[src/rtl/alu_arbiter.sv]
// alu_arbiter
// Round-robin arbiter that shares one combinational Hack ALU among NUM_REQ
// requesters. A winner's operands are latched on accept, presented to the
// external ALU for one cycle (EXEC), and the captured result is returned on
// a single response channel together with the winner's index (RESP).
//
// Ports:
//   clk, rst_n           clock, asynchronous active-low reset
//   req_valid/req_ready  per-requester handshake (req_ready is one-hot)
//   req_x, req_y         packed operands, requester i at [i*WIDTH +: WIDTH]
//   req_ctrl             packed control words {zx,nx,zy,ny,f,no}, [i*6 +: 6]
//   alu_x/alu_y/alu_ctrl registered drive into the shared ALU
//   alu_out/alu_zr/alu_ng combinational result from the shared ALU
//   rsp_*                response channel (valid/ready, id, data, flags)
//   busy                 high whenever the FSM is not IDLE
module alu_arbiter #(
    parameter int NUM_REQ = 4,
    parameter int WIDTH   = 16,
    parameter int ID_W    = $clog2(NUM_REQ)
) (
    input  logic                     clk,
    input  logic                     rst_n,
    input  logic [NUM_REQ-1:0]       req_valid,
    input  logic [NUM_REQ*WIDTH-1:0] req_x,
    input  logic [NUM_REQ*WIDTH-1:0] req_y,
    input  logic [NUM_REQ*6-1:0]     req_ctrl,
    output logic [NUM_REQ-1:0]       req_ready,
    output logic [WIDTH-1:0]         alu_x,
    output logic [WIDTH-1:0]         alu_y,
    output logic [5:0]               alu_ctrl,
    input  logic [WIDTH-1:0]         alu_out,
    input  logic                     alu_zr,
    input  logic                     alu_ng,
    output logic                     rsp_valid,
    output logic [ID_W-1:0]          rsp_id,
    output logic [WIDTH-1:0]         rsp_data,
    output logic                     rsp_zr,
    output logic                     rsp_ng,
    input  logic                     rsp_ready,
    output logic                     busy
);

    localparam logic [1:0] S_IDLE = 2'd0;
    localparam logic [1:0] S_EXEC = 2'd1;
    localparam logic [1:0] S_RESP = 2'd2;

    logic [1:0]       state_q, state_d;
    logic [ID_W-1:0]  ptr_q, ptr_d;
    logic [ID_W-1:0]  id_q;
    logic [WIDTH-1:0] x_q, y_q;
    logic [5:0]       ctrl_q;
    logic [WIDTH-1:0] data_q;
    logic             zr_q, ng_q;

    logic [ID_W-1:0]  grant;
    logic             found;
    logic             accept;
    logic [ID_W:0]    scan_sum;
    logic [ID_W-1:0]  scan_idx;

    // Unpacked views of the packed request buses so the winner can be
    // selected with a plain array index.
    logic [WIDTH-1:0] x_arr    [NUM_REQ];
    logic [WIDTH-1:0] y_arr    [NUM_REQ];
    logic [5:0]       ctrl_arr [NUM_REQ];

    genvar gi;
    generate
        for (gi = 0; gi < NUM_REQ; gi++) begin : g_unpack
            assign x_arr[gi]    = req_x[gi*WIDTH +: WIDTH];
            assign y_arr[gi]    = req_y[gi*WIDTH +: WIDTH];
            assign ctrl_arr[gi] = req_ctrl[gi*6 +: 6];
        end
    endgenerate

    // Scan ptr, ptr+1, ... modulo NUM_REQ; the first valid requester wins.
    // The sum is one bit wider so the modulo wrap is a single subtract.
    always_comb begin
        found    = 1'b0;
        grant    = '0;
        scan_sum = '0;
        scan_idx = '0;
        for (int k = 0; k < NUM_REQ; k++) begin
            scan_sum = {1'b0, ptr_q} + (ID_W+1)'(k);
            if (scan_sum >= (ID_W+1)'(NUM_REQ)) begin
                scan_sum = scan_sum - (ID_W+1)'(NUM_REQ);
            end
            scan_idx = scan_sum[ID_W-1:0];
            if (!found && req_valid[scan_idx]) begin
                found = 1'b1;
                grant = scan_idx;
            end
        end
    end

    // rst_n gates the accept so req_ready is held low for the whole time the
    // reset is asserted, not just after the first edge.
    assign accept = rst_n && (state_q == S_IDLE) && found;

    generate
        for (gi = 0; gi < NUM_REQ; gi++) begin : g_ready
            assign req_ready[gi] = accept && (grant == ID_W'(gi));
        end
    endgenerate

    always_comb begin
        state_d = state_q;
        ptr_d   = ptr_q;
        case (state_q)
            S_IDLE: begin
                if (accept) begin
                    state_d = S_EXEC;
                    ptr_d   = (grant == ID_W'(NUM_REQ - 1)) ? '0 : grant + ID_W'(1);
                end
            end
            S_EXEC:  state_d = S_RESP;
            S_RESP:  if (rsp_ready) state_d = S_IDLE;
            default: state_d = S_IDLE;
        endcase
    end

    always_ff @(posedge clk or negedge rst_n) begin
        if (!rst_n) begin
            state_q <= S_IDLE;
            ptr_q   <= '0;
            id_q    <= '0;
            x_q     <= '0;
            y_q     <= '0;
            ctrl_q  <= '0;
            data_q  <= '0;
            zr_q    <= 1'b0;
            ng_q    <= 1'b0;
        end else begin
            state_q <= state_d;
            ptr_q   <= ptr_d;
            if (accept) begin
                x_q    <= x_arr[grant];
                y_q    <= y_arr[grant];
                ctrl_q <= ctrl_arr[grant];
                id_q   <= grant;
            end
            if (state_q == S_EXEC) begin
                data_q <= alu_out;
                zr_q   <= alu_zr;
                ng_q   <= alu_ng;
            end
        end
    end

    assign alu_x     = x_q;
    assign alu_y     = y_q;
    assign alu_ctrl  = ctrl_q;
    assign rsp_valid = (state_q == S_RESP);
    assign rsp_id    = id_q;
    assign rsp_data  = data_q;
    assign rsp_zr    = zr_q;
    assign rsp_ng    = ng_q;
    assign busy      = (state_q != S_IDLE);

endmodule

[config.mk]
export PLATFORM = asap7
export DESIGN_NAME = alu_arbiter
export DESIGN_NICKNAME = d
export VERILOG_FILES = /design/src/rtl/alu_arbiter.sv
export SDC_FILE = /design/constraint.sdc
export NUM_CORES = 1
export LEC_CHECK = 0
export BUFFER_PORTS_ARGS = -buffer_cell BUFx4_ASAP7_75t_R
export CORE_MARGIN = 1
export CORE_UTILIZATION = 25
export CORNER = TC
export CTS_CLUSTER_DIAMETER = 5
export DETAILED_ROUTE_END_ITERATION = 8
export GPL_TIMING_DRIVEN = 0
export PLACE_DENSITY_LB_ADDON = 0.25
export SKIP_CTS_REPAIR_TIMING = 1
export SLEW_MARGIN = 20
export SYNTH_ARGS = -nofsm -noshare
export SYNTH_HDL_FRONTEND = slang
export SYNTH_SLANG_ARGS = --single-unit
[constraint.sdc]
# times in ps, capacitances in fF
create_clock -name clk -period 910 [get_ports clk]
set_clock_uncertainty 20 [all_clocks]
set_input_delay 182 -clock clk [delete_from_list [all_inputs] [get_ports clk]]
set_output_delay 182 -clock clk [all_outputs]
set_load 0.5 [all_outputs]
# Yosys cells after proc, flatten, opt, wreduce, memory -nomap -nowiden
# Cells that the tools add are included.
dict set report totals {
  register_bits 62
  wordCells 84
  output_inout_bits 64
  in_bits 177
}
dict set report op_classes {
  n_eq_ne 7
  bitwise_logic 1
  mux 33
  n_addsub 8
  n_reduce_logical 17
  magnitude_cmp 9
}
# operator count
set op_table {}
lappend op_table {{$bmux 16 s2} 2}
lappend op_table {{$mux 16} 4}
lappend op_table {{$mux 2} 11}
lappend op_table {{$bmux 6 s2} 1}
lappend op_table {{$ge 3x3->1 const B} 4}
lappend op_table {{$lt 2x3->1 const B} 4}
lappend op_table {{$mux 6} 2}
lappend op_table {{$logic_and 1x1->1} 9}
lappend op_table {{$bmux 1 s2} 4}
lappend op_table {{$mux 1} 8}
lappend op_table {{$sub 2x1->2 const B} 4}
lappend op_table {{$add 2x2->3 const B} 2}
lappend op_table {{$eq 2x2->1 const B} 3}
lappend op_table {{$pmux 2 s3} 1}
lappend op_table {{$eq 2x1->1 const B} 2}
lappend op_table {{$logic_not 2->1} 2}
lappend op_table {{$reduce_and 2->1} 2}
lappend op_table {{$add 2x1->3 const B} 1}
lappend op_table {{$ge 2x3->1 const B} 1}
lappend op_table {{$logic_not 1->1} 3}
lappend op_table {{$not 2->3} 1}
lappend op_table {{$add 2x1->2 const B} 1}
lappend op_table {{$ne 2x1->1 const B} 1}
lappend op_table {{$ne 2x2->1 const B} 1}
lappend op_table {{$reduce_bool 2->1} 1}

# Depth between registers and ports, before layout
# Gate-level depths: netlist of run 1.
dict set report logic_depth {
  word_depth 18
  mapped_depth 8
  ltp_nobuf 6
}

# Worst setup path before layout of run 1
# Ideal clock, no wire load.
dict set report synth_path {
  path_kind {in2out}
  start {input req_valid[3]}
  end {output req_ready[0]}
  t_arrival_ps 345.1
  cell_stages 5
  slack_ps 362.9
  required_ps 708.0
  n_path_buf 1
  cell_sequence {OR4x1 NAND2x2 NOR2x1 BUFx2 AND2x2}
}
dict set report synth_between {
  elab_chain_cells 14
  word_cells_on_any_way 25
  classes_between {mux (16); reduce/logical (9)}
}
# element line_no
set synth_lines {}
lappend synth_lines {{from (decl)} 23} ;# input logic [NUM_REQ-1:0] req_valid,
lappend synth_lines {{$bmux 1 s2} 89} ;# if (!found && req_valid[scan_idx]) begin
lappend synth_lines {{$mux 1 (implied by the code)} 89}
lappend synth_lines {{$mux 1} 89}
lappend synth_lines {{$logic_not 1->1} 89}
lappend synth_lines {{$logic_and 1x1->1} 89}
lappend synth_lines {{$mux 1} 89}
lappend synth_lines {{$logic_not 1->1} 89}
lappend synth_lines {{$logic_and 1x1->1} 89}
lappend synth_lines {{$mux 1} 89}
lappend synth_lines {{$logic_not 1->1} 89}
lappend synth_lines {{$logic_and 1x1->1} 89}
lappend synth_lines {{$mux 2 / $mux 1 (equally long branches)} 89}
lappend synth_lines {{$logic_not 2->1 / $logic_and 1x1->1 (equally long branches)} {102, 98}}
lappend synth_lines {{$logic_and 1x1->1 *} 102} ;# assign req_ready[gi] = accept && (grant == ID_W'(gi));
lappend synth_lines {{to (decl)} 27} ;# output logic [NUM_REQ-1:0] req_ready,
# Every way passes the cells marked *; elsewhere a longest branch is shown, timed or not. The select of a mux whose other input is x is not followed.

# Final worst setup path of run 1
dict set report layout_path {
  start {input rst_n}
  end {output req_ready[1]}
}
dict set report layout_between {
  elab_chain_cells 3
}
# element line_no
set layout_lines {}
lappend layout_lines {{from (decl)} 22} ;# input logic rst_n,
lappend layout_lines {{$logic_and 1x1->1 (2 in a row)} 98} ;# assign accept = rst_n && (state_q == S_IDLE) && found;
lappend layout_lines {{$logic_and 1x1->1} 102}
# No other way between the ends.

==> results.toml, run 1 <==
[grt]
grt_first_pass_wirelength_mm = 2.93
grt_overflow = 0
grt_start_max_net_pins = 64
grt_pass1_vias = 5241
grt.total_usage_pct = 8.05

[timing]
post-route-period-util_pct = 74.3
hold_violations = 0
finalSetupViolations = 0
fin_setup_tns_ps = 0
slew_headroom_pct = 49.5
slew_viol_final = 0
rsz0062_at_grt = "no"
fmaxAchievable_ghz = 1.48
hold_slack_ps = 38.0
setup_ws_ps = 233
min_period_ps = 677
worstMarginPinSlew_ps = 162

[place]
routabilityCongestion = 0.529
io_buffers = 240
dpl.hpwl_mm = 1.54
dp_slack_ps = 224

[setup_path]
path_delay_family = "simple AND/OR/NAND/NOR gates"
critPathArrivalTime_ps = 475
critPathMaxStageDelay_ps = 71
cpMaxStageDelayCell = "BUFx4"
cp_num_buf_inv = 3
crit_top_cell = "BUFx4"
crit_type = "in -> out"
end_kind = "output port"
worstPathMaxFanout = 63
crit_chain = "BUFx4, AND3x1, NAND2x2, NOR2x1, BUFx2, AND2x2, BUFx4"
start_kind = "input port"
cp.required_ps = 708

[floorplanning]
core_um2 = 229
die_area_um2 = 297
start_util_pct = 25.3
ioPinCount = 241
fp.dieH_um = 17.2
placement_rows = 56
die_w_um = 17.2

[synth]
synth.avg_cell_area_um2 = 0.127
synth.largest_area_cell = "DFFASRHQNx1"
synth-seq-cells = 62
syn_area_um2 = 58.1
synth_common_cells = "107 x AND2x2, 65 x INVx1, 62 x DFFASRHQNx1"
yosysSeqAreaShare_pct = 40.5
synth_cell_types = 25
yosysMostFrequentCell = "AND2x2"
async_reset_ff_share_pct = 100
yosys-top-cells-area = "DFFASRHQNx1 40%, AND2x2 16%, AO21x1 7.7%, OA21x2 7.2%, AO221x1 6.8%"
synthFlopType = "DFFASRHQNx1"
synth_cells = 457
netlist.area_leader.share_pct = 40.5
yosysWarnings = 1

[layout]
drive_gt1_share_pct = 57.2
final_util_pct = 39.4
area_growth_pct = 55.5
insertedDiodeCount = 0
nets = 946

[status]
status = "completed"

[power]
p_per_area_mw_per_mm2 = 5730
leakagePower_uw = 0.0745
ir_drop_uv = 1490

[route]
via_count = 5325
drt-vias-per-instance = 6.01
initialDrtViolationCount = 79
wl_m3_um = 829
wl_per_cell_um = 2.23
wirelength_mm = 1.98
route.detailed.drc = 0
wl_m4_um = 250
firstDrtPassIters = 4
antenna_left = 0
drt-m2-wl_um = 791

[clock_network]
cts_buffers = 9
insertion_delay_ps = 62
clock-root-buffer = "BUFx4"
htree_levels = 3
cts_tree = "built"
cts_sinks = 62
clk_pin_slew_ps = 21
ctsLongestPathBuffers = 2

[min_path]
hold_class = "reg -> reg"

[run]
maxCapViolCount = 0
==> area by class of cell <==
cell class	count	area, um2
fillers	1222	139
plain buffers	33	2.81
clock inverters	4	0.335
inverters	66	2.95
clock buffers	12	1.47
repair buffers	240	24.5
well taps	112	3.27
tie cells	62	2.71
flip-flops and latches	62	23.5
multi-input cells	295	28.8
==> power by group <==
group          internal, uW  leakage, uW  total [uW]  switching (uW)
clock network          31.6      0.00224        64.2            32.7
registers               132       0.0105         150            17.5
logic                   178       0.0618         303             125
total                   342       0.0745         517             175
==> worst paths after layout <==
kind | from | end | slack [ps] | depth (start not counted)
max | rst_n | req_ready[1] | 233 | 7
min | rsp_id[1] | rsp_id[1] | 38 | 1
max reg2reg | ptr_q[1] | alu_x[5] | 570 | 7
min reg2reg | rsp_id[1] | rsp_id[1] | 38 | 1
max in group asynchronous | rst_n | alu_x[8] | 702 | 1
min in group asynchronous | rst_n | rsp_data[4] | 125 | 1
==> cell families (layout without fill, tap and decap cells) <==
| family | count (synthesis) | in the layout | synth area share (%) |
|---|---|---|---|
| simple gates | 159 | 159 | 24.2 |
| compound gates | 135 | 135 | 25.1 |
| buf+inv | 99 | 355 | 9.92 |
| flops | 62 | 62 | 40.5 |
| other cells | 1 | 62 | 0.0753 |
| xor+xnor | 1 | 1 | 0.276 |
==> per-layer routing <==
layer | vias up | global-route usage (%) | share of wire (%)
M1 | 2083 | - | -
M2 | 2754 | 17.9 | 40
M3 | 369 | 14.1 | 42
M4 | 119 | 4.80 | 13
M5 | 0 | 3.03 | 5.4
M6 | 0 | 0 | 0
M7 | - | 0 | 0
==> layout by cell type, fill, tap and decap left out <==
master / n
NAND2x1: 1
AND2x4: 1
AOI21x1: 1
BUFx4: 249
BUFx2: 21
OR3x1: 12
OR4x1: 1
TIEHIx1: 62
OA22x2: 1
NOR2x1: 20
BUFx3: 6
AND2x2: 107
AO221x1: 27
INVx3: 1
INVx1: 65
BUFx10: 1
NAND2x2: 1
XNOR2x2: 1
AOI221x1: 1
AO21x1: 51
AND3x1: 16
DFFASRHQNx1: 62
BUFx6f: 2
BUFx4f: 4
INVx4: 3
INVx5: 1
OA21x2: 41
OA211x2: 1
AO32x1: 12
BUFx8: 2
==> through the flow <==
stage / instances / area, um2 / total power (uW)
after floorplan: 518 / 60.7 / 339
after CTS: 886 / 90.3 / 524
final: 886 / 90.3 / 517
after detailed placement: 870 / 88.5 / 459
after global placement: 870 / 88.5 / 458
after global routing: 886 / 90.3 / 542
==> state kept, by name (all words and copies together) (netlist names) <==
| signal | count |
|---|---|
| rsp_id | 2 |
| rsp_zr | 1 |
| alu_y | 16 |
| alu_ctrl | 6 |
| rsp_data | 16 |
| rsp_ng | 1 |
| state_q | 2 |
| alu_x | 16 |
| ptr_q | 2 |
Note: power is estimated with default switching activity, not from simulation.
==> run 2, diff against run 1 <==
--- a/config.mk
+++ b/config.mk
@@ -5,6 +5,7 @@
 export SDC_FILE = /design/constraint.sdc
 export NUM_CORES = 1
 export LEC_CHECK = 0
+export ABC_AREA = 1
 export BUFFER_PORTS_ARGS = -buffer_cell BUFx4_ASAP7_75t_R
 export CORE_MARGIN = 1
 export CORE_UTILIZATION = 25
==> constraint.sdc (replaced) <==
# times in ps, capacitances in fF
create_clock -name clk -period 630 [get_ports clk]
set_clock_uncertainty 20 [all_clocks]
set_input_delay 126 -clock clk [delete_from_list [all_inputs] [get_ports clk]]
set_output_delay 126 -clock clk [all_outputs]
set_load 0.5 [all_outputs]
==> results.toml, run 2 <==
[clock_network]
ctsLongestPathBuffers = 2
cts_sinks = 62
insertion_delay_ps = 64
cts_buffers = 9
clock-root-buffer = "BUFx4"
cts_tree = "built"
clk_pin_slew_ps = 25
htree_levels = 3

[power]
p_comb_share_pct = 76.2
ir_drop_uv = 3220
leakagePower_uw = 0.0859
p_int_uw = 674
switching_share_pct = 49.8
power_frac_seq_pct = 16.5
p_switching_uw = 669
p_per_area_mw_per_mm2 = 11800
clkPwrFrac_pct = 7.4

[floorplanning]
fp.dieH_um = 20.0
start_util_pct = 25.3
die_area_um2 = 399
die_w_um = 20.0
ioPinCount = 241
placement_rows = 66
core_um2 = 319

[synth]
syn_area_um2 = 80.7
synthFlopType = "DFFASRHQNx1"
async_reset_ff_share_pct = 100
synth-compound-area-share_pct = 29.4
synthAdderAreaFrac_pct = 0
yosysWarnings = 1
yosys-top-cells-area = "DFFASRHQNx1 29%, AOI21x1 17%, OAI21x1 9.3%, INVx1 8.7%, NAND2x1 6.7%"
netlist.area_leader.share_pct = 29.1
synth_cells = 710
synth.avg_cell_area_um2 = 0.114
synth_common_cells = "161 x INVx1, 120 x AOI21x1, 64 x OAI21x1"
synth.largest_area_cell = "DFFASRHQNx1"
synth-seq-cells = 62
yosysMostFrequentCell = "INVx1"
synthSimpleGateAreaFrac_pct = 26.3
synth_comb_area_leader = "compound AO/OA/AOI/OAI gates"
yosysSeqAreaShare_pct = 29.1
synth-xor-area-share_pct = 0.397
synth_cell_types = 26

[route]
antenna_left = 0
route.detailed.drc = 0
firstDrtPassIters = 3
drt-vias-per-instance = 5.84
initialDrtViolationCount = 63
via_count = 6773
wirelength_mm = 2.39
wl_per_cell_um = 2.06

[timing]
fin_setup_tns_ps = 0
finalSetupViolations = 0
hold_violations = 0
post-route-period-util_pct = 92.7
worstMarginPinSlew_ps = 187
min_period_ps = 584
rsz0062_at_grt = "no"
slew_headroom_pct = 41.6
slew_viol_final = 0
fmaxAchievable_ghz = 1.71

[setup_path]
critPathArrivalTime_ps = 438
start_kind = "flip-flop"
end_kind = "output port"
cp.required_ps = 484
crit_type = "reg -> out"
worstPathMaxFanout = 10

[layout]
area_growth_pct = 40.8
insertedDiodeCount = 0
nets = 1199
drive_gt1_share_pct = 33.2
multi_input_area_um2 = 45.3
layout_commonest_cell = "BUFx4"
regArea_um2 = 23.5
finish.instance_area_um2 = 114
fill_cells = 1688
layout_common_cells = "250 x BUFx4, 161 x INVx1, 120 x AOI21x1"

[place]
io_buffers = 240
routabilityCongestion = 0.540
place_area_um2 = 112
dpl.hpwl_mm = 1.94

[min_path]
hold_class = "reg -> reg"

[grt]
grt_overflow = 0
grt_first_pass_wirelength_mm = 3.68
grt_pass1_vias = 6738
grt.total_usage_pct = 7.42
grt_start_max_net_pins = 64

[status]
status = "completed"

[run]
maxCapViolCount = 0
-- run 2: cell types whose count changed in the layout (fill, tap and decap cells not counted), moves of 11 or more --
cell,before,now
INVx1,65,161
AO32x1,12,0
OA21x2,41,0
AOI21x1,1,120
AND3x1,16,58
OAI21x1,0,64
AO221x1,27,0
NAND3x1,0,18
AND2x2,107,24
NAND2x1,1,62
OR3x1,12,1
AO21x1,51,22
NOR2x1,20,53
-- run 2: kinds of logic after synthesis --
logic type | Yosys count
DFF | 62
xor gates and xnor gates | 2
buffers and inverters | 214
and+or+nand+nor | 223
AOI/OAI and AO/OA | 208
other | 1
-- run 2: final timing paths --
kind	slack, ps	startpoint	end	cells after the start
max	46	ptr_q[0]	req_ready[2]	11
min	49	rsp_data[14]	rsp_data[14]	2
max reg2reg	226	ptr_q[0]	alu_x[3]	11
min reg2reg	49	rsp_data[14]	rsp_data[14]	2
max in group asynchronous	469	rst_n	ptr_q[1]	1
min in group asynchronous	63	rst_n	rsp_data[10]	1
-- run 2: power groups by stage --
| stage | Combinational [uW] | Clock (uW) | Sequential (uW) |
|---|---|---|---|
| 4_1_cts | 1040 | 102 | 222 |
| 6_report | 1020 | 99.0 | 221 |
| 2_1_floorplan | 800 | 0 | 222 |
| 3_5_place_dp | 1040 | 0 | 225 |
| 3_3_place_gp | 1040 | 0 | 225 |
| 5_1_grt | 1090 | 106 | 224 |
-- run 2: per-layer routing --
metal / GRT usage [%] / wire length, um
M6: 0 / 0
M7: 0 / 0
M4: 3.99 / 252
M2: 16.6 / 982
M5: 3.22 / 165
M3: 12.9 / 990
-- run 2: final cells by class --
type	instances	area share [%]
Timing Repair Buffer	240	21.6
Clock buffer	13	1.41
Buffer	50	4.11
Tap cell	132	3.39
Multi-Input combinational cell	433	39.9
Tie cell	62	2.39
Clock inverter	3	0.244
Sequential cell	62	20.7
Inverter	164	6.35
-- run 2: critical path, stage by stage, from the launching register on --
cell	delay, ps
DFFASRHQNx1	84
INVx2	35
NAND2x1	15
NAND2x1	29
NOR2x1	19
OAI21x1	21
NOR2x1	19
NAND2x1	25
AOI21x1	27
BUFx3	41
AND2x2	28
BUFx4	25
-- run 2: per-stage QoR --
stage               setup WS (ps)  hold slack [ps]  total power, uW  std cells  utilization [%]
floorplan                     159             48.7             1020        771                -
global placement             67.8             49.5             1260       1143             35.0
detailed placement           70.1             49.8             1260       1143             35.0
CTS                          42.1             49.7             1360       1159             35.6
global route                 22.9             51.4             1420       1159             35.6
finish                       45.9             49.1             1340       1159             35.6
==> run 3, diff against run 2 <==
--- a/config.mk
+++ b/config.mk
@@ -7,6 +7,7 @@
 export LEC_CHECK = 0
 export ABC_AREA = 1
 export BUFFER_PORTS_ARGS = -buffer_cell BUFx4_ASAP7_75t_R
+export CORE_ASPECT_RATIO = 1.75
 export CORE_MARGIN = 1
 export CORE_UTILIZATION = 25
 export CORNER = TC
==> results.toml, run 3 (same netlist as run 2, synthesis figures left out) <==
[layout]
fill_cells = 1677
layout_commonest_cell = "BUFx4"
drive_gt1_share_pct = 33.2
nets = 1199
final_cells = 1201
finish.instance_area_um2 = 115
insertedDiodeCount = 0
layout_common_cells = "241 x BUFx4, 161 x INVx1, 120 x AOI21x1"
area_growth_pct = 42.8

[setup_path]
crit_path_end = "req_ready[1]"
worstPathMaxFanout = 63
end_kind = "output port"
setup.worst_path.start = "rst_n"
start_kind = "input port"
r2r-end = "alu_ctrl[4]"
reg2reg_from = "ptr_q[0]"
cp.required_ps = 484
crit_type = "in -> out"
rrSetupSlack_ps = 223
critPathArrivalTime_ps = 432
worstRegToRegCells = 12

[timing]
min_period_ps = 578
hold_violations = 0
finalSetupViolations = 0
rsz0062_at_grt = "no"
slew_viol_final = 0
post-route-period-util_pct = 91.7
worstMarginPinSlew_ps = 203
fin_setup_tns_ps = 0
fmaxAchievable_ghz = 1.73
slew_headroom_pct = 36.7

[clock_network]
ctsLongestPathBuffers = 2
cts_sinks = 62
htree_levels = 3
clock-root-buffer = "BUFx8"
cts_buffers = 9
cts_tree = "built"
insertion_delay_ps = 55
clk_pin_slew_ps = 15

[floorplanning]
fp.dieH_um = 25.8
core_um2 = 318
die_area_um2 = 401
start_util_pct = 25.3
placement_rows = 87
die_w_um = 15.6
ioPinCount = 241

[min_path]
hold_class = "reg -> reg"
worstHoldPathCells = 2

[place]
dpl.hpwl_mm = 2.07
dp_cells = 1185
routabilityCongestion = 0.533
place_area_um2 = 113
io_buffers = 240

[run]
maxCapViolCount = 0

[route]
wirelength_mm = 2.53
initialDrtViolationCount = 63
drt-vias-per-instance = 5.59
route.detailed.drc = 0
firstDrtPassIters = 3
via_count = 6712
antenna_left = 0
wl_per_cell_um = 2.11

[grt]
grt_start_max_net_pins = 64
grt_first_pass_wirelength_mm = 3.84
grt.total_usage_pct = 7.94
grt_overflow = 0
grt_pass1_vias = 6832

[status]
status = "completed"

[power]
p_per_area_mw_per_mm2 = 11900
leakagePower_uw = 0.0865
ir_drop_uv = 2830
==> run 3: report_power, final <==
group	internal [uW]	switching, uW	leakage, uW	total [uW]
clock	58.7	53.2	0.00305	112
combinational	426	607	0.0727	1030
sequential	200	22.6	0.0108	222
==> run 3: per-layer routing <==
layer  up-vias  track usage, %  wire (um)
M1        2768               -          -
M2        3467            15.5        885
M3         365            15.7       1200
M4         108            3.82        277
M5           2            4.06        175
M6           2               0          0
M7           -               0          0
==> run 3: worst min-delay path by stage <==
stage            startpoint      endpoint  slack (ps)
2_1_floorplan   rsp_data[0]   rsp_data[0]          49
3_3_place_gp    rsp_data[3]   rsp_data[3]          50
3_5_place_dp    rsp_data[1]   rsp_data[1]          50
4_1_cts         rsp_data[1]   rsp_data[1]          50
5_1_grt        rsp_data[12]  rsp_data[12]          52
6_report        rsp_data[3]   rsp_data[3]          50
==> run 3: worst max-delay path: stages <==
cell and delay, ps:
BUFx4 53, AND3x1 49, NAND2x1 24, BUFx3 34, INVx1 21, AND2x2 28
NAND2x1 15, INVx1 10, BUFx4 26
==> run 3: layout make-up <==
cell class              instances  area (um2)  area share, %
plain buffers                  50        4.67           4.05
clock buffers                  10        1.75           1.52
clock inverters                 6       0.554          0.481
inverters                     164        7.22           6.26
multi-input cells             433        45.3           39.3
flip-flops and latches         62        23.5           20.4
well taps                     174        5.07           4.40
tie cells                      62        2.71           2.35
repair buffers                240        24.5           21.3
==> run 3: per-stage QoR <==
| step | worst slack [ps] | hold slack [ps] | utilization, % | total power (uW) |
|---|---|---|---|---|
| 6_report | 52.3 | 49.6 | 36.2 | 1370 |
| 5_1_grt | 26.0 | 51.8 | 36.2 | 1440 |
| 4_1_cts | 49.0 | 49.8 | 36.2 | 1390 |
| 3_5_place_dp | 64.0 | 49.7 | 35.5 | 1270 |
| 3_3_place_gp | 64.6 | 49.5 | 35.5 | 1270 |
| 2_1_floorplan | 159 | 48.7 | - | 1020 |
